**config.mk**
```make
export PLATFORM = ihp-sg13g2
export DESIGN_NAME = vc_fifo_bank_flat
export DESIGN_NICKNAME = d
export VERILOG_FILES = /design/src/rtl/vc_fifo_bank_pkg.sv /design/src/rtl/vc_fifo_bank_if.sv /design/src/rtl/vc_fifo_bank_channel.sv /design/src/rtl/vc_fifo_bank.sv /design/src/flat_wrapper.sv
export SDC_FILE = /design/constraint.sdc
export NUM_CORES = 1
export LEC_CHECK = 0
export ABC_AREA = 1
export BUFFER_PORTS_ARGS = -buffer_cell sg13g2_buf_2
export CAP_MARGIN = 10
export CORE_UTILIZATION = 27
export DETAILED_ROUTE_END_ITERATION = 10
export SLEW_MARGIN = 40
export SYNTH_ARGS = -nofsm -noshare
export SYNTH_HDL_FRONTEND = slang
export SYNTH_SLANG_ARGS = --single-unit
export TNS_END_PERCENT = 10
```
**constraint.sdc**
```tcl
create_clock -name clk -period 2 [get_ports clk]
set_input_delay 0.3 -clock clk [delete_from_list [all_inputs] [get_ports clk]]
set_output_delay 0.3 -clock clk [all_outputs]
set_load 0.05 [all_outputs]
```
**src/rtl/vc_fifo_bank_pkg.sv**
```systemverilog
// Shared constants and helpers for the multi-virtual-channel FIFO bank.
package vc_fifo_bank_pkg;

  localparam int DATA_W_DEF = 6;
  localparam int ADDR_W_DEF = 3;
  localparam int NUM_VC_DEF = 2;
  localparam int VC_W_DEF   = 1;
  localparam int DEPTH_DEF  = 2 ** ADDR_W_DEF;
  localparam int CNT_W_DEF  = ADDR_W_DEF + 1;

  // Low bit of slice idx inside a vector packed from equal-width fields.
  function automatic int slice_lo(input int idx, input int width);
    return idx * width;
  endfunction

endpackage

```
**src/rtl/vc_fifo_bank_if.sv**
```systemverilog
// Write port and per-channel read/look-ahead bus of the FIFO bank.
interface vc_fifo_bank_if
  import vc_fifo_bank_pkg::*;
#(
  parameter int DATA_W = DATA_W_DEF,
  parameter int NUM_VC = NUM_VC_DEF,
  parameter int VC_W   = VC_W_DEF
);
  logic                     wr_en;
  logic [VC_W-1:0]          wr_vc;
  logic [DATA_W-1:0]        wr_data;
  logic [NUM_VC-1:0]        rd_en;
  logic [NUM_VC*DATA_W-1:0] rd_data;
  logic [NUM_VC-1:0]        rd_valid;
  logic [NUM_VC*DATA_W-1:0] head_data;

  modport master (
    output wr_en, wr_vc, wr_data, rd_en,
    input  rd_data, rd_valid, head_data
  );

  modport slave (
    input  wr_en, wr_vc, wr_data, rd_en,
    output rd_data, rd_valid, head_data
  );
endinterface

```
**src/rtl/vc_fifo_bank_channel.sv**
```systemverilog
// Single circular FIFO: occupancy count, threshold flags, sticky errors and
// a one-cycle registered read port with a combinational look-ahead head.
module vc_fifo_channel
  import vc_fifo_bank_pkg::*;
#(
  parameter int DATA_W = DATA_W_DEF,
  parameter int ADDR_W = ADDR_W_DEF
) (
  input  logic              clk,
  input  logic              reset,
  input  logic              init,
  input  logic              wr_en,
  input  logic [DATA_W-1:0] wr_data,
  input  logic              rd_en,
  input  logic [ADDR_W:0]   af_thresh,
  input  logic [ADDR_W:0]   ae_thresh,
  input  logic              err_clr,
  output logic [DATA_W-1:0] rd_data,
  output logic              rd_valid,
  output logic [DATA_W-1:0] head_data,
  output logic              full,
  output logic              empty,
  output logic              almost_full,
  output logic              almost_empty,
  output logic [ADDR_W:0]   count,
  output logic              ovf_err,
  output logic              udf_err
);
  localparam int DEPTH = 2 ** ADDR_W;
  localparam int CNT_W = ADDR_W + 1;
  localparam logic [CNT_W-1:0] DEPTH_C = CNT_W'(DEPTH);

  logic [DATA_W-1:0] mem_r [DEPTH];
  logic [ADDR_W-1:0] wr_ptr_r, rd_ptr_r;
  logic [CNT_W-1:0]  count_r;
  logic [DATA_W-1:0] rd_data_r;
  logic              rd_valid_r, ovf_r, udf_r;

  logic              full_s, empty_s, rd_ok_s, wr_ok_s, ovf_ev_s, udf_ev_s;
  logic [CNT_W:0]    af_sum_s;

  // Accept/reject decisions, all judged on the pre-edge occupancy.
  always_comb begin
    full_s   = (count_r == DEPTH_C);
    empty_s  = (count_r == {CNT_W{1'b0}});
    rd_ok_s  = rd_en && !empty_s;
    wr_ok_s  = wr_en && (!full_s || rd_ok_s);
    ovf_ev_s = wr_en && full_s && !rd_ok_s;
    udf_ev_s = rd_en && empty_s;
    // count + margin >= DEPTH also covers margins larger than DEPTH.
    af_sum_s = {1'b0, count_r} + {1'b0, af_thresh};
  end

  // Payload storage; contents are never cleared, empty masks stale data.
  always_ff @(posedge clk) begin
    if (wr_ok_s) begin
      mem_r[wr_ptr_r] <= wr_data;
    end
  end

  // Pointers, occupancy, read register and sticky error flags.
  always_ff @(posedge clk) begin
    if (!reset || !init) begin
      wr_ptr_r   <= {ADDR_W{1'b0}};
      rd_ptr_r   <= {ADDR_W{1'b0}};
      count_r    <= {CNT_W{1'b0}};
      rd_data_r  <= {DATA_W{1'b0}};
      rd_valid_r <= 1'b0;
      ovf_r      <= 1'b0;
      udf_r      <= 1'b0;
    end else begin
      if (wr_ok_s) begin
        wr_ptr_r <= wr_ptr_r + ADDR_W'(1);
      end
      if (rd_ok_s) begin
        rd_ptr_r  <= rd_ptr_r + ADDR_W'(1);
        rd_data_r <= mem_r[rd_ptr_r];
      end
      rd_valid_r <= rd_ok_s;
      case ({wr_ok_s, rd_ok_s})
        2'b10:   count_r <= count_r + CNT_W'(1);
        2'b01:   count_r <= count_r - CNT_W'(1);
        default: count_r <= count_r;
      endcase
      ovf_r <= ovf_ev_s ? 1'b1 : (err_clr ? 1'b0 : ovf_r);
      udf_r <= udf_ev_s ? 1'b1 : (err_clr ? 1'b0 : udf_r);
    end
  end

  assign rd_data      = rd_data_r;
  assign rd_valid     = rd_valid_r;
  assign head_data    = empty_s ? {DATA_W{1'b0}} : mem_r[rd_ptr_r];
  assign full         = full_s;
  assign empty        = empty_s;
  assign almost_full  = (af_sum_s >= {1'b0, DEPTH_C}) && !full_s;
  assign almost_empty = (count_r <= ae_thresh) && !empty_s;
  assign count        = count_r;
  assign ovf_err      = ovf_r;
  assign udf_err      = udf_r;
endmodule

```
**src/rtl/vc_fifo_bank.sv**
```systemverilog
// Bank of NUM_VC independent FIFOs behind one VC-steered write port; the top
// level only demuxes the write and packs the per-channel vectors.
module vc_fifo_bank
  import vc_fifo_bank_pkg::*;
#(
  parameter int DATA_W = DATA_W_DEF,
  parameter int ADDR_W = ADDR_W_DEF,
  parameter int NUM_VC = NUM_VC_DEF,
  parameter int VC_W   = VC_W_DEF
) (
  input  logic                       clk,
  input  logic                       reset,
  input  logic                       init,
  vc_fifo_bank_if.slave              bus,
  input  logic [NUM_VC*(ADDR_W+1)-1:0] af_thresh,
  input  logic [NUM_VC*(ADDR_W+1)-1:0] ae_thresh,
  input  logic [NUM_VC-1:0]          err_clr,
  output logic [NUM_VC-1:0]          full,
  output logic [NUM_VC-1:0]          empty,
  output logic [NUM_VC-1:0]          almost_full,
  output logic [NUM_VC-1:0]          almost_empty,
  output logic [NUM_VC*(ADDR_W+1)-1:0] count,
  output logic [NUM_VC-1:0]          ovf_err,
  output logic [NUM_VC-1:0]          udf_err
);
  localparam int CNT_W = ADDR_W + 1;

  for (genvar v = 0; v < NUM_VC; v++) begin : g_vc
    logic wr_sel_s;

    // Out-of-range wr_vc values match no channel and are silently dropped.
    assign wr_sel_s = bus.wr_en && (bus.wr_vc == VC_W'(v));

    vc_fifo_channel #(
      .DATA_W (DATA_W),
      .ADDR_W (ADDR_W)
    ) u_ch (
      .clk          (clk),
      .reset        (reset),
      .init         (init),
      .wr_en        (wr_sel_s),
      .wr_data      (bus.wr_data),
      .rd_en        (bus.rd_en[v]),
      .af_thresh    (af_thresh[slice_lo(v, CNT_W) +: CNT_W]),
      .ae_thresh    (ae_thresh[slice_lo(v, CNT_W) +: CNT_W]),
      .err_clr      (err_clr[v]),
      .rd_data      (bus.rd_data[slice_lo(v, DATA_W) +: DATA_W]),
      .rd_valid     (bus.rd_valid[v]),
      .head_data    (bus.head_data[slice_lo(v, DATA_W) +: DATA_W]),
      .full         (full[v]),
      .empty        (empty[v]),
      .almost_full  (almost_full[v]),
      .almost_empty (almost_empty[v]),
      .count        (count[slice_lo(v, CNT_W) +: CNT_W]),
      .ovf_err      (ovf_err[v]),
      .udf_err      (udf_err[v])
    );
  end
endmodule

```
**src/flat_wrapper.sv**
```systemverilog
// flat-port wrapper written by rule: the top's interface ports become plain ports
module vc_fifo_bank_flat import vc_fifo_bank_pkg::*;
#(
  parameter int DATA_W = DATA_W_DEF,
  parameter int ADDR_W = ADDR_W_DEF,
  parameter int NUM_VC = NUM_VC_DEF,
  parameter int VC_W   = VC_W_DEF
)
  (clk, reset, init, af_thresh, ae_thresh, err_clr, full, empty, almost_full, almost_empty, count, ovf_err, udf_err, bus_wr_en, bus_wr_vc, bus_wr_data, bus_rd_en, bus_rd_data, bus_rd_valid, bus_head_data);
  vc_fifo_bank_if #(.DATA_W(DATA_W), .NUM_VC(NUM_VC), .VC_W(VC_W)) bus_i ();
  input  logic clk;
  input  logic reset;
  input  logic init;
  input  logic [NUM_VC*(ADDR_W+1)-1:0] af_thresh;
  input  logic [NUM_VC*(ADDR_W+1)-1:0] ae_thresh;
  input  logic [NUM_VC-1:0] err_clr;
  output logic [NUM_VC-1:0] full;
  output logic [NUM_VC-1:0] empty;
  output logic [NUM_VC-1:0] almost_full;
  output logic [NUM_VC-1:0] almost_empty;
  output logic [NUM_VC*(ADDR_W+1)-1:0] count;
  output logic [NUM_VC-1:0] ovf_err;
  output logic [NUM_VC-1:0] udf_err;
  input wire logic [$bits(bus_i.wr_en)-1:0] bus_wr_en;
  input wire logic [$bits(bus_i.wr_vc)-1:0] bus_wr_vc;
  input wire logic [$bits(bus_i.wr_data)-1:0] bus_wr_data;
  input wire logic [$bits(bus_i.rd_en)-1:0] bus_rd_en;
  output wire logic [$bits(bus_i.rd_data)-1:0] bus_rd_data;
  output wire logic [$bits(bus_i.rd_valid)-1:0] bus_rd_valid;
  output wire logic [$bits(bus_i.head_data)-1:0] bus_head_data;
  assign bus_i.wr_en = bus_wr_en;
  assign bus_i.wr_vc = bus_wr_vc;
  assign bus_i.wr_data = bus_wr_data;
  assign bus_i.rd_en = bus_rd_en;
  assign bus_rd_data = bus_i.rd_data;
  assign bus_rd_valid = bus_i.rd_valid;
  assign bus_head_data = bus_i.head_data;
  vc_fifo_bank #(.DATA_W(DATA_W), .ADDR_W(ADDR_W), .NUM_VC(NUM_VC), .VC_W(VC_W)) u_core (.clk(clk), .reset(reset), .init(init), .bus(bus_i), .af_thresh(af_thresh), .ae_thresh(ae_thresh), .err_clr(err_clr), .full(full), .empty(empty), .almost_full(almost_full), .almost_empty(almost_empty), .count(count), .ovf_err(ovf_err), .udf_err(udf_err));
endmodule
```
==> results of run 1 <==
[layout make-up]
cell class / count / share of cell area
Timing Repair Buffer: 126 / 0.0679
Clock buffer: 49 / 0.0959
Tie cell: 140 / 0.0648
Inverter: 85 / 0.0308
Clock inverter: 12 / 0.00416
Multi-Input combinational cell: 527 / 0.299
Sequential cell: 140 / 0.437
[cells in the final DEF, fill, tap and decap left out, types with 2 or more instances in the layout]
cell type and instances:
inv_4 2, nand2_1 101, inv_1 90, nor3_1 11, nor2_2 5, buf_1 46
nor4_2 2, tiehi 140, nor2b_1 9, nor3_2 9, o21ai_1 155, a21oi_2 2
buf_8 33, a21oi_1 102, inv_2 5, a221oi_1 2, nand3_1 31, and2_1 2
nor2b_2 2, xnor2_1 4, nand2_2 22, buf_2 79, nand2b_2 3, dfrbpq_1 140
buf_16 16, nor2_1 63
[per-stage QoR]
step,hold slack (ns),instances
final,0.142,1079
after global routing,0.108,1079
after CTS,0.118,1078
after detailed placement,0.281,1017
after global placement,0.280,1017
after floorplan,0.267,954
[worst max-delay path by stage]
| stage | to | start | cells past startpoint |
|---|---|---|---|
| final | bus_head_data[5] | flip-flop | 9 |
| after global routing | bus_head_data[0] | flip-flop | 9 |
| after CTS | bus_head_data[11] | flip-flop | 9 |
| after detailed placement | u_core.g_vc[1].u_ch.mem_r[1][3]$_DFFE_PP_ | bus_wr_en | 10 |
| after global placement | u_core.g_vc[1].u_ch.mem_r[1][3]$_DFFE_PP_ | bus_wr_en | 10 |
| after floorplan | bus_head_data[10] | flip-flop | 7 |
[worst register-to-register path, delay by kind of cell, from the launching register on]
family          cells  stage delay, ns
flops               1            0.23
compound gates      1            0.05
simple gates        6            0.71
buf+inv             2            0.40
[power groups by stage]
stage | sequential (W) | clock (W) | combinational, W
finish | 0.00402 | 0.00341 | 0.000602
global route | 0.00403 | 0.00359 | 0.000672
CTS | 0.00402 | 0.00344 | 0.000604
detailed placement | 0.00404 | 0 | 0.000599
global placement | 0.00404 | 0 | 0.000593
floorplan | 0.00406 | 0 | 0.000413
[flip-flops by register name (all words and copies together), names as in the netlist, named ones only]
name	count
u_core.g_vc.u_ch.wr_ptr_r	6
u_core.g_vc.u_ch.ovf_err	2
u_core.g_vc.u_ch.rd_data	12
u_core.g_vc.u_ch.rd_ptr_r	6
u_core.g_vc.u_ch.rd_valid	2
u_core.g_vc.u_ch.udf_err	2
u_core.g_vc.u_ch.count	8
u_core.g_vc.u_ch.mem_r	96
[repair_timing]
item,in CTS,in global routing
resized for setup,0,4
hold endpoints to repair,0,0
setup buffers,0,1
hold buffers,0,0
setup endpoints to repair,0,6
[cells by family (layout without fill, tap and decap cells)]
| family | count (synthesis) | in the layout | share of synthesized area |
|---|---|---|---|
| xor+xnor | 4 | 4 | 0.00455 |
| other cells | 1 | 140 | 0.000569 |
| simple gates | 261 | 261 | 0.175 |
| compound gates | 262 | 262 | 0.188 |
| flops | 140 | 140 | 0.538 |
| buf+inv | 147 | 272 | 0.0935 |
[routing by layer]
layer   GRT usage  share of wire
Metal2      0.128           0.51
Metal3     0.0812           0.45
Metal4   0.000880          0.034
Metal5          0              0
==> results.yml, run 1 <==
worst_setup_path:
  cp_slowest_cell: "dfrbpq_1"
  cp-start-kind: "flip-flop"
  required_ns: 1.70
  reg2reg_slack_ns: 0.46
  r2r-end: "u_core.g_vc[0].u_ch.mem_r[6][3]$_DFFE_PP_"
  critical_path.max_stage_delay_ns: 0.22
  path_max_fanout: 7
  r2r_start: "u_core.g_vc[0].u_ch.count[0]$_SDFFE_PP0P_"
  worstSetupEndpointType: "output port"
  path_buf_inv: 4
  worstSetupPathType: "reg -> out"
  cp.arrival_ns: 1.58
  crit_family: "buffers and inverters"
  reg2reg_depth: 9
  path_cells: "inv_1, buf_1, buf_1, a21oi_1, o21ai_1, nand3_1, o21ai_1, nor2_1, buf_2"
power_and_ir_drop:
  ir_drop_mv: 6.02
  p_sw_w: 0.00149
  leakagePower_nw: 2020
  p_comb_frac: 0.075
  p_int_w: 0.00653
  p_per_area_nw_per_um2: 512
  pwr-share-seq: 0.500
  power_w: 0.00803
  p_clk_frac: 0.425
  sw_frac_of_total: 0.186
clock_network:
  clock_sinks: 140
  cts_tree: "built"
  clock_path_buffers: 3
  cts.root.buffer_cell: "buf_8"
  htreeDepth: 5
  cts_made_buffers: 49
  clk_latency_ns: 0.37
  clkTransAtPathRegs_ns: 0.02
global_routing:
  grt_use_total: 0.0512
  first_global_vias: 5902
  grt_max_degree: 17
  antenna_found_initial: 0
  overflow: 0
  grt_pass1_wl_um: 38600
sta:
  finalCritPeriodShare: 0.938
  fin_crit_ns: 1.88
  final.setup_skew_ns: 0.00800
  timing.slew.headroom: 0.852
  worstMarginPinSlew_ns: 0.371
  hold_viol_final: 0
  drv_slew: 0
  setup_ws_ns: 0.125
  rsz0062_at_grt: "no"
  max_freq_ghz: 0.533
  fanout_violations: 1
  final-setup-viol-count: 0
  setup_tns_ns: 0
floorplan:
  core_area_um2: 46700
  die_x_um: 252
  die_y_um: 252
  tapCellCount: 0
  io_pins: 77
  initial_core_util: 0.273
  rows: 57
  die_area_um2: 63700
synth:
  ys_seq_area_frac: 0.538
  syn_area_per_cell_um2: 15.6
  netlist-cell-type-count: 29
  synth_top_flop_cell: "dfrbpq_1"
  yosysTopAreaCell: "dfrbpq_1"
  yosysWarnings: 1
  yosysMostFrequentCell: "o21ai_1"
  yosys-top-cells-area: "dfrbpq_1, o21ai_1, a21oi_1"
  yosys.area.top_type_share: 0.538
  netlist_top_cells_count: "o21ai_1, dfrbpq_1, a21oi_1"
  ys_ff_latch: 140
  netlist_instances: 815
  synth_area_um2: 12700
final_layout:
  fillers: 3065
  final_area_um2: 15700
  multiInputGateArea_um2: 4690
  n_antenna_cell: 0
  drive_above_1_share: 0.168
  layout.area.seq_um2: 6860
  fin_util: 0.336
  syn_to_final_growth_pct: 23.0
  fin_nets: 1100
min_path:
  hold_path_class: "in -> reg"
  hp-start: "bus_rd_en[1]"
  worstHoldPathCells: 3
  min_to: "u_core.g_vc[1].u_ch.udf_err$_SDFFE_PP0P_"
routing:
  dr_wl_metal3_um: 11000
  drc: 0
  vias: 5934
  viasPerCell: 5.50
  drt_pass1_iterations: 4
  routedWlPerCell_um: 22.6
  wl_metal2_um: 12500
  detail-route-antenna-nets: 0
  routed_wl_um: 24400
  wl_metal4_um: 830
  drtIter0Drc: 270
run:
  drv_cap: 0
placement:
  pre_cts_slack_ns: 0.429
  placed_area_um2: 14100
  gp_congestion: 0.545
  numPortBuffers: 76
  hpwl_um: 18800
outcome:
  violations: "max-fanout violations"
  status: "finished, violations left"
Note: power is estimated with default switching activity, not from simulation.
==> inputs of run 2 (changes only) <==
RECOVER_POWER = 25   (was unset)
SETUP_SLACK_MARGIN = 0.3   (was unset)
==> run 2 against run 1 <==
Against the previous run: the flow still finishes with violations (max-fanout violations); sequential power is essentially flat; via count is 5.6% higher; sequential share of layout area decreased by 1.3 points; clock-buffer cell count is the same; power is 1.1% higher; critical path depth up 9; core utilization is 1.1 points higher; wire length is 5.3% higher; non-clock buffer count rose by 53; flip-flop and latch count unchanged; combinational power is 14% higher.
==> results.yml, run 2 (synthesis gave the netlist of run 1 again) <==
outcome:
  status: "finished, violations left"
  violations: "max-fanout violations"
worst_setup_path:
  required_ns: 2.24
  reg2reg_depth: 18
  worstSetupPathType: "reg -> reg"
  r2r-end: "u_core.g_vc[1].u_ch.rd_data[1]$_SDFFE_PP0P_"
  cp.arrival_ns: 1.99
  worstSetupEndpointType: "flip-flop"
  reg2reg_slack_ns: 0.26
  path_max_fanout: 8
  cp-start-kind: "flip-flop"
routing:
  vias: 6265
  viasPerCell: 5.53
  routedWlPerCell_um: 22.6
  drtIter0Drc: 379
  drc: 0
  dr_wl_metal3_um: 11300
  wl_metal4_um: 1060
  detail-route-antenna-nets: 0
  routed_wl_um: 25600
  wl_metal2_um: 13300
  drt_pass1_iterations: 5
floorplan:
  initial_core_util: 0.273
  io_pins: 77
  die_area_um2: 63700
  core_area_um2: 46700
  tapCellCount: 0
  die_y_um: 252
  rows: 57
  die_x_um: 252
final_layout:
  layout_common_cells: "o21ai_1, tiehi, dfrbpq_1, nand2_1, buf_1"
  layout.area.seq_um2: 6860
  top_register: "u_core.g_vc.u_ch.mem_r"
  drive_above_1_share: 0.145
  fin_nets: 1153
  syn_to_final_growth_pct: 27.0
  largest_reg_flops: 96
  fillers: 3037
  n_antenna_cell: 0
  multiInputGateArea_um2: 4640
  layout_commonest_cell: "o21ai_1"
sta:
  timing.slew.headroom: 0.855
  rsz0062_at_grt: "yes"
  final.setup_skew_ns: 0.00627
  hold_viol_final: 0
  setup_tns_ns: 0
  fin_crit_ns: 1.74
  holdWs_ns: 0.135
  drv_slew: 0
  fanout_violations: 1
  worstMarginPinSlew_ns: 0.364
  max_freq_ghz: 0.573
  finalCritPeriodShare: 0.872
  final-setup-viol-count: 0
clock_network:
  ctsHoldBuffers: 0
  cts_made_buffers: 49
  clock_sinks: 140
  cts_tree: "built"
  clock_path_buffers: 3
  clkTransAtPathRegs_ns: 0.02
  htreeDepth: 5
  clk_latency_ns: 0.37
  cts.root.buffer_cell: "buf_8"
min_path:
  min_to: "u_core.g_vc[1].u_ch.udf_err$_SDFFE_PP0P_"
  hp-start: "bus_rd_en[1]"
  worstHoldPathCells: 3
  hold_path_class: "in -> reg"
placement:
  numPortBuffers: 76
  hpwl_um: 18800
  gp_congestion: 0.545
power_and_ir_drop:
  ir_drop_mv: 7.63
  power_w: 0.00811
  p_per_area_nw_per_um2: 501
  leakagePower_nw: 1990
global_routing:
  grt_pass1_wl_um: 39800
  antenna_found_initial: 0
  overflow: 0
  grt_use_total: 0.0530
  grt_max_degree: 17
  first_global_vias: 6040
run:
  drv_cap: 0
run 2: power by group:
part / internal [W] / switching [W]
sequential: 0.00397 / 0.0000484
combinational: 0.000230 / 0.000456
clock: 0.00239 / 0.00102
run 2: final cells by class:
type,instances,share of cell area
clock buffers,49,0.0929
clock inverters,12,0.00403
inverters,85,0.0300
multi-input cells,527,0.287
flip-flops and latches,140,0.424
tie cells,140,0.0628
repair buffers,179,0.0998
run 2: how the worst max path moves through the flow:
stage	endpoint	startpoint	cells past startpoint
final	u_core.g_vc[1].u_ch.rd_data[1]$_SDFFE_PP0P_	flip-flop	18
after global routing	flip-flop	u_core.g_vc[0].u_ch.count[0]$_SDFFE_PP0P_	9
after CTS	bus_head_data[3]	flip-flop	7
after detailed placement	u_core.g_vc[1].u_ch.mem_r[1][3]$_DFFE_PP_	bus_wr_en	10
after global placement	u_core.g_vc[1].u_ch.mem_r[1][3]$_DFFE_PP_	bus_wr_en	10
after floorplan	bus_head_data[10]	flip-flop	7
run 2: critical path, stage by stage (launching register included):
cell and delay [ns]:
dfrbpq_2 0.23, buf_8 0.11, buf_8 0.08, a21oi_1 0.07, o21ai_1 0.05, nand2_1 0.07
o21ai_1 0.16, buf_1 0.12, buf_1 0.07, buf_2 0.07, buf_1 0.06, buf_1 0.07
buf_1 0.07, buf_1 0.06, buf_1 0.06, buf_1 0.07, buf_1 0.07, buf_1 0.07
a21oi_1 0.05
run 2: per-stage QoR:
step | util | cell area, µm² | cells | setup WS (ns)
2_1_floorplan | - | 13800 | 954 | 0.672
3_3_place_gp | 0.302 | 14100 | 1017 | 0.454
3_5_place_dp | 0.302 | 14100 | 1017 | 0.429
4_1_cts | 0.343 | 16000 | 1113 | 0.289
5_1_grt | 0.346 | 16200 | 1132 | 0.110
6_report | 0.346 | 16200 | 1132 | 0.256
run 2: metal layers:
metal   part of all wire  GRT usage
Metal2              0.52      0.135
Metal3              0.44     0.0818
Metal4             0.041   0.000677
Metal5                 0          0
run 2: repair_timing:
item | CTS | global route
pin swaps | 7 | 6
resized for setup | 32 | 17
setup buffers | 35 | 19
setup endpoints to repair | 12 | 19
==> inputs of run 3 (changes only) <==
CELL_PAD_IN_SITES_DETAIL_PLACEMENT = 1   (was unset)
CELL_PAD_IN_SITES_GLOBAL_PLACEMENT = 2   (was unset)
PLACE_DENSITY = 0.67   (was unset)
REMOVE_ABC_BUFFERS = 1   (was unset)
==> run 3 against run 2 <==
Against the previous run: the flow still finishes with violations (max-fanout violations); combinational power increased by 15%; worst setup slack got worse by 0.0092 ns; critical path depth increased by 1; critical path type unchanged; critical endpoint is now u_core.g_vc[0].u_ch.rd_data[3]$_SDFFE_PP0P_; largest cell class unchanged; highest routed layer unchanged.
==> results.yml, run 3 (synthesis gave the netlist of run 1 again) <==
global_routing:
  grt_max_degree: 17
  grt_use_total: 0.0608
  grt_pass1_wl_um: 44900
  antenna_found_initial: 0
  first_global_vias: 6634
  overflow: 0
routing:
  top_layer: "Metal4"
  routed_wl_um: 29100
  dr_wl_metal3_um: 12900
  drt_pass1_iterations: 4
  routedWlPerCell_um: 24.9
  viasPerCell: 5.26
  vias: 6139
  detail-route-antenna-nets: 0
  drtIter0Drc: 173
  wl_metal2_um: 16000
  drc: 0
  wl_metal4_um: 176
final_layout:
  n_antenna_cell: 0
  final_area_um2: 16800
  syn_to_final_growth_pct: 31.8
  layout_commonest_cell: "o21ai_1"
  largest_reg_flops: 96
  drive_above_1_share: 0.167
  fillers: 3375
  fin_nets: 1189
  top_register: "u_core.g_vc.u_ch.mem_r"
  fin_util: 0.359
  layout_common_cells: "o21ai_1, tiehi, dfrbpq_1, buf_1, nand2_1"
power_and_ir_drop:
  pwr-share-seq: 0.488
  p_comb_frac: 0.096
  p_sw_w: 0.00158
  p_per_area_nw_per_um2: 490
  sw_frac_of_total: 0.192
  leakagePower_nw: 1860
  ir_drop_mv: 5.40
  p_clk_frac: 0.417
  p_int_w: 0.00665
floorplan:
  die_area_um2: 63700
  io_pins: 77
  core_area_um2: 46700
  tapCellCount: 0
  rows: 57
  initial_core_util: 0.273
  die_y_um: 252
  die_x_um: 252
clock_network:
  cts.root.buffer_cell: "buf_8"
  clock_sinks: 140
  cts_tree: "built"
  clock_path_buffers: 3
  cts_made_buffers: 49
  clk_latency_ns: 0.37
  ctsHoldBuffers: 0
  htreeDepth: 5
  clkTransAtPathRegs_ns: 0.03
min_path:
  worstHoldPathCells: 3
  hp-start: "bus_rd_en[1]"
  hold_path_class: "in -> reg"
  min_to: "u_core.g_vc[1].u_ch.udf_err$_SDFFE_PP0P_"
sta:
  final-setup-viol-count: 0
  timing.slew.headroom: 0.825
  rsz0062_at_grt: "yes"
  hold_viol_final: 0
  worstMarginPinSlew_ns: 0.439
  fin_crit_ns: 1.75
  drv_slew: 0
  final.setup_skew_ns: 0.00538
  max_freq_ghz: 0.570
  finalCritPeriodShare: 0.876
  fanout_violations: 1
  setup_tns_ns: 0
placement:
  numPortBuffers: 76
  hpwl_um: 21200
  placed_area_um2: 14100
  gp_congestion: 0.511
worst_setup_path:
  required_ns: 2.24
  cp-start-kind: "flip-flop"
  r2r-end: "u_core.g_vc[0].u_ch.rd_data[3]$_SDFFE_PP0P_"
  critical_path.max_stage_delay_ns: 0.21
  path_common_cell: "buf_1"
  reg2reg_slack_ns: 0.25
  reg2reg_depth: 19
  path_cells: "buf_8, buf_2, a21oi_1, o21ai_1, nand2_2, o21ai_1, buf_2, buf_1, buf_1, buf_1, buf_1, buf_1, buf_1, buf_1, buf_2, buf_2, buf_2, buf_1, o21ai_1"
  path_max_fanout: 4
  worstSetupEndpointType: "flip-flop"
  cp.arrival_ns: 2.00
  worstSetupPathType: "reg -> reg"
  cp_slowest_cell: "dfrbpq_2"
outcome:
  status: "finished, violations left"
  violations: "max-fanout violations"
run:
  drv_cap: 0
-- run 3: cell types whose count changed in the layout (fill, tap and decap cells not counted), moves of 3 or more --
cell     before  now
buf_8        38   50
nor2_1       64   60
a21oi_2       3    8
a21oi_1     101   96
nor2_2        4    8
nand2_2      14   22
inv_2         4    1
nand2_1     109  101
buf_1       108  128
-- run 3: repair_timing --
item	4_1_cts	5_1_grt
setup buffers	70	14
endpoints found under the hold margin	0	0
setup endpoints to repair	13	21
pin swaps	16	14
gates resized for setup	61	40
-- run 3: final cells by class --
| cell class | count | area (µm²) | share of cell area |
|---|---|---|---|
| Multi-Input combinational cell | 527 | 4700 | 0.280 |
| Clock inverter | 12 | 65.3 | 0.00389 |
| Timing Repair Buffer | 215 | 2150 | 0.128 |
| Clock buffer | 49 | 1500 | 0.0895 |
| Tie cell | 140 | 1020 | 0.0605 |
| Sequential cell | 140 | 6860 | 0.408 |
| Inverter | 85 | 499 | 0.0297 |
-- run 3: worst max-delay path: cells and delay by family (launching register included) --
kind	cells	cell delay (ns)
compound gates	4	0.28
simple gates	1	0.09
buf+inv	14	1.05
flops	1	0.21
-- run 3: worst max path at each step --
stage | start | endpoint | slack (ns) | cells past startpoint
global placement | flip-flop | bus_head_data[1] | 0.41 | 9
floorplan | flip-flop | bus_head_data[10] | 0.31 | 6
CTS | flip-flop | bus_head_data[3] | 0.29 | 8
finish | flip-flop | u_core.g_vc[0].u_ch.rd_data[3]$_SDFFE_PP0P_ | 0.25 | 19
global route | flip-flop | u_core.g_vc[0].u_ch.rd_data[3]$_SDFFE_PP0P_ | 0.1 | 19
detailed placement | bus_wr_en | u_core.g_vc[1].u_ch.mem_r[5][4]$_DFFE_PP_ | 0.37 | 10
-- run 3: power groups by stage --
stage | logic (W) | clock network (W) | registers, W
after global routing | 0.000878 | 0.00362 | 0.00403
after CTS | 0.000764 | 0.00348 | 0.00402
after floorplan | 0.000369 | 0 | 0.00407
final | 0.000786 | 0.00343 | 0.00402
after detailed placement | 0.000616 | 0 | 0.00405
after global placement | 0.000613 | 0 | 0.00405
-- run 3: metal layers --
metal   track usage  vias to the layer above
Metal5            0                        -
Metal2        0.148                     2765
Metal1            -                     3352
Metal4     0.000677                        0
Metal3       0.0992                       22
-- run 3: through the flow --
stage	hold WS, ns	power, W	worst slack [ns]	std cells
6_report	0.140	0.00823	0.247	1168
5_1_grt	0.122	0.00853	0.0990	1168
4_1_cts	0.120	0.00827	0.286	1154
3_5_place_dp	0.283	0.00466	0.365	1023
3_3_place_gp	0.280	0.00466	0.412	1023
2_1_floorplan	0.268	0.00444	0.311	892
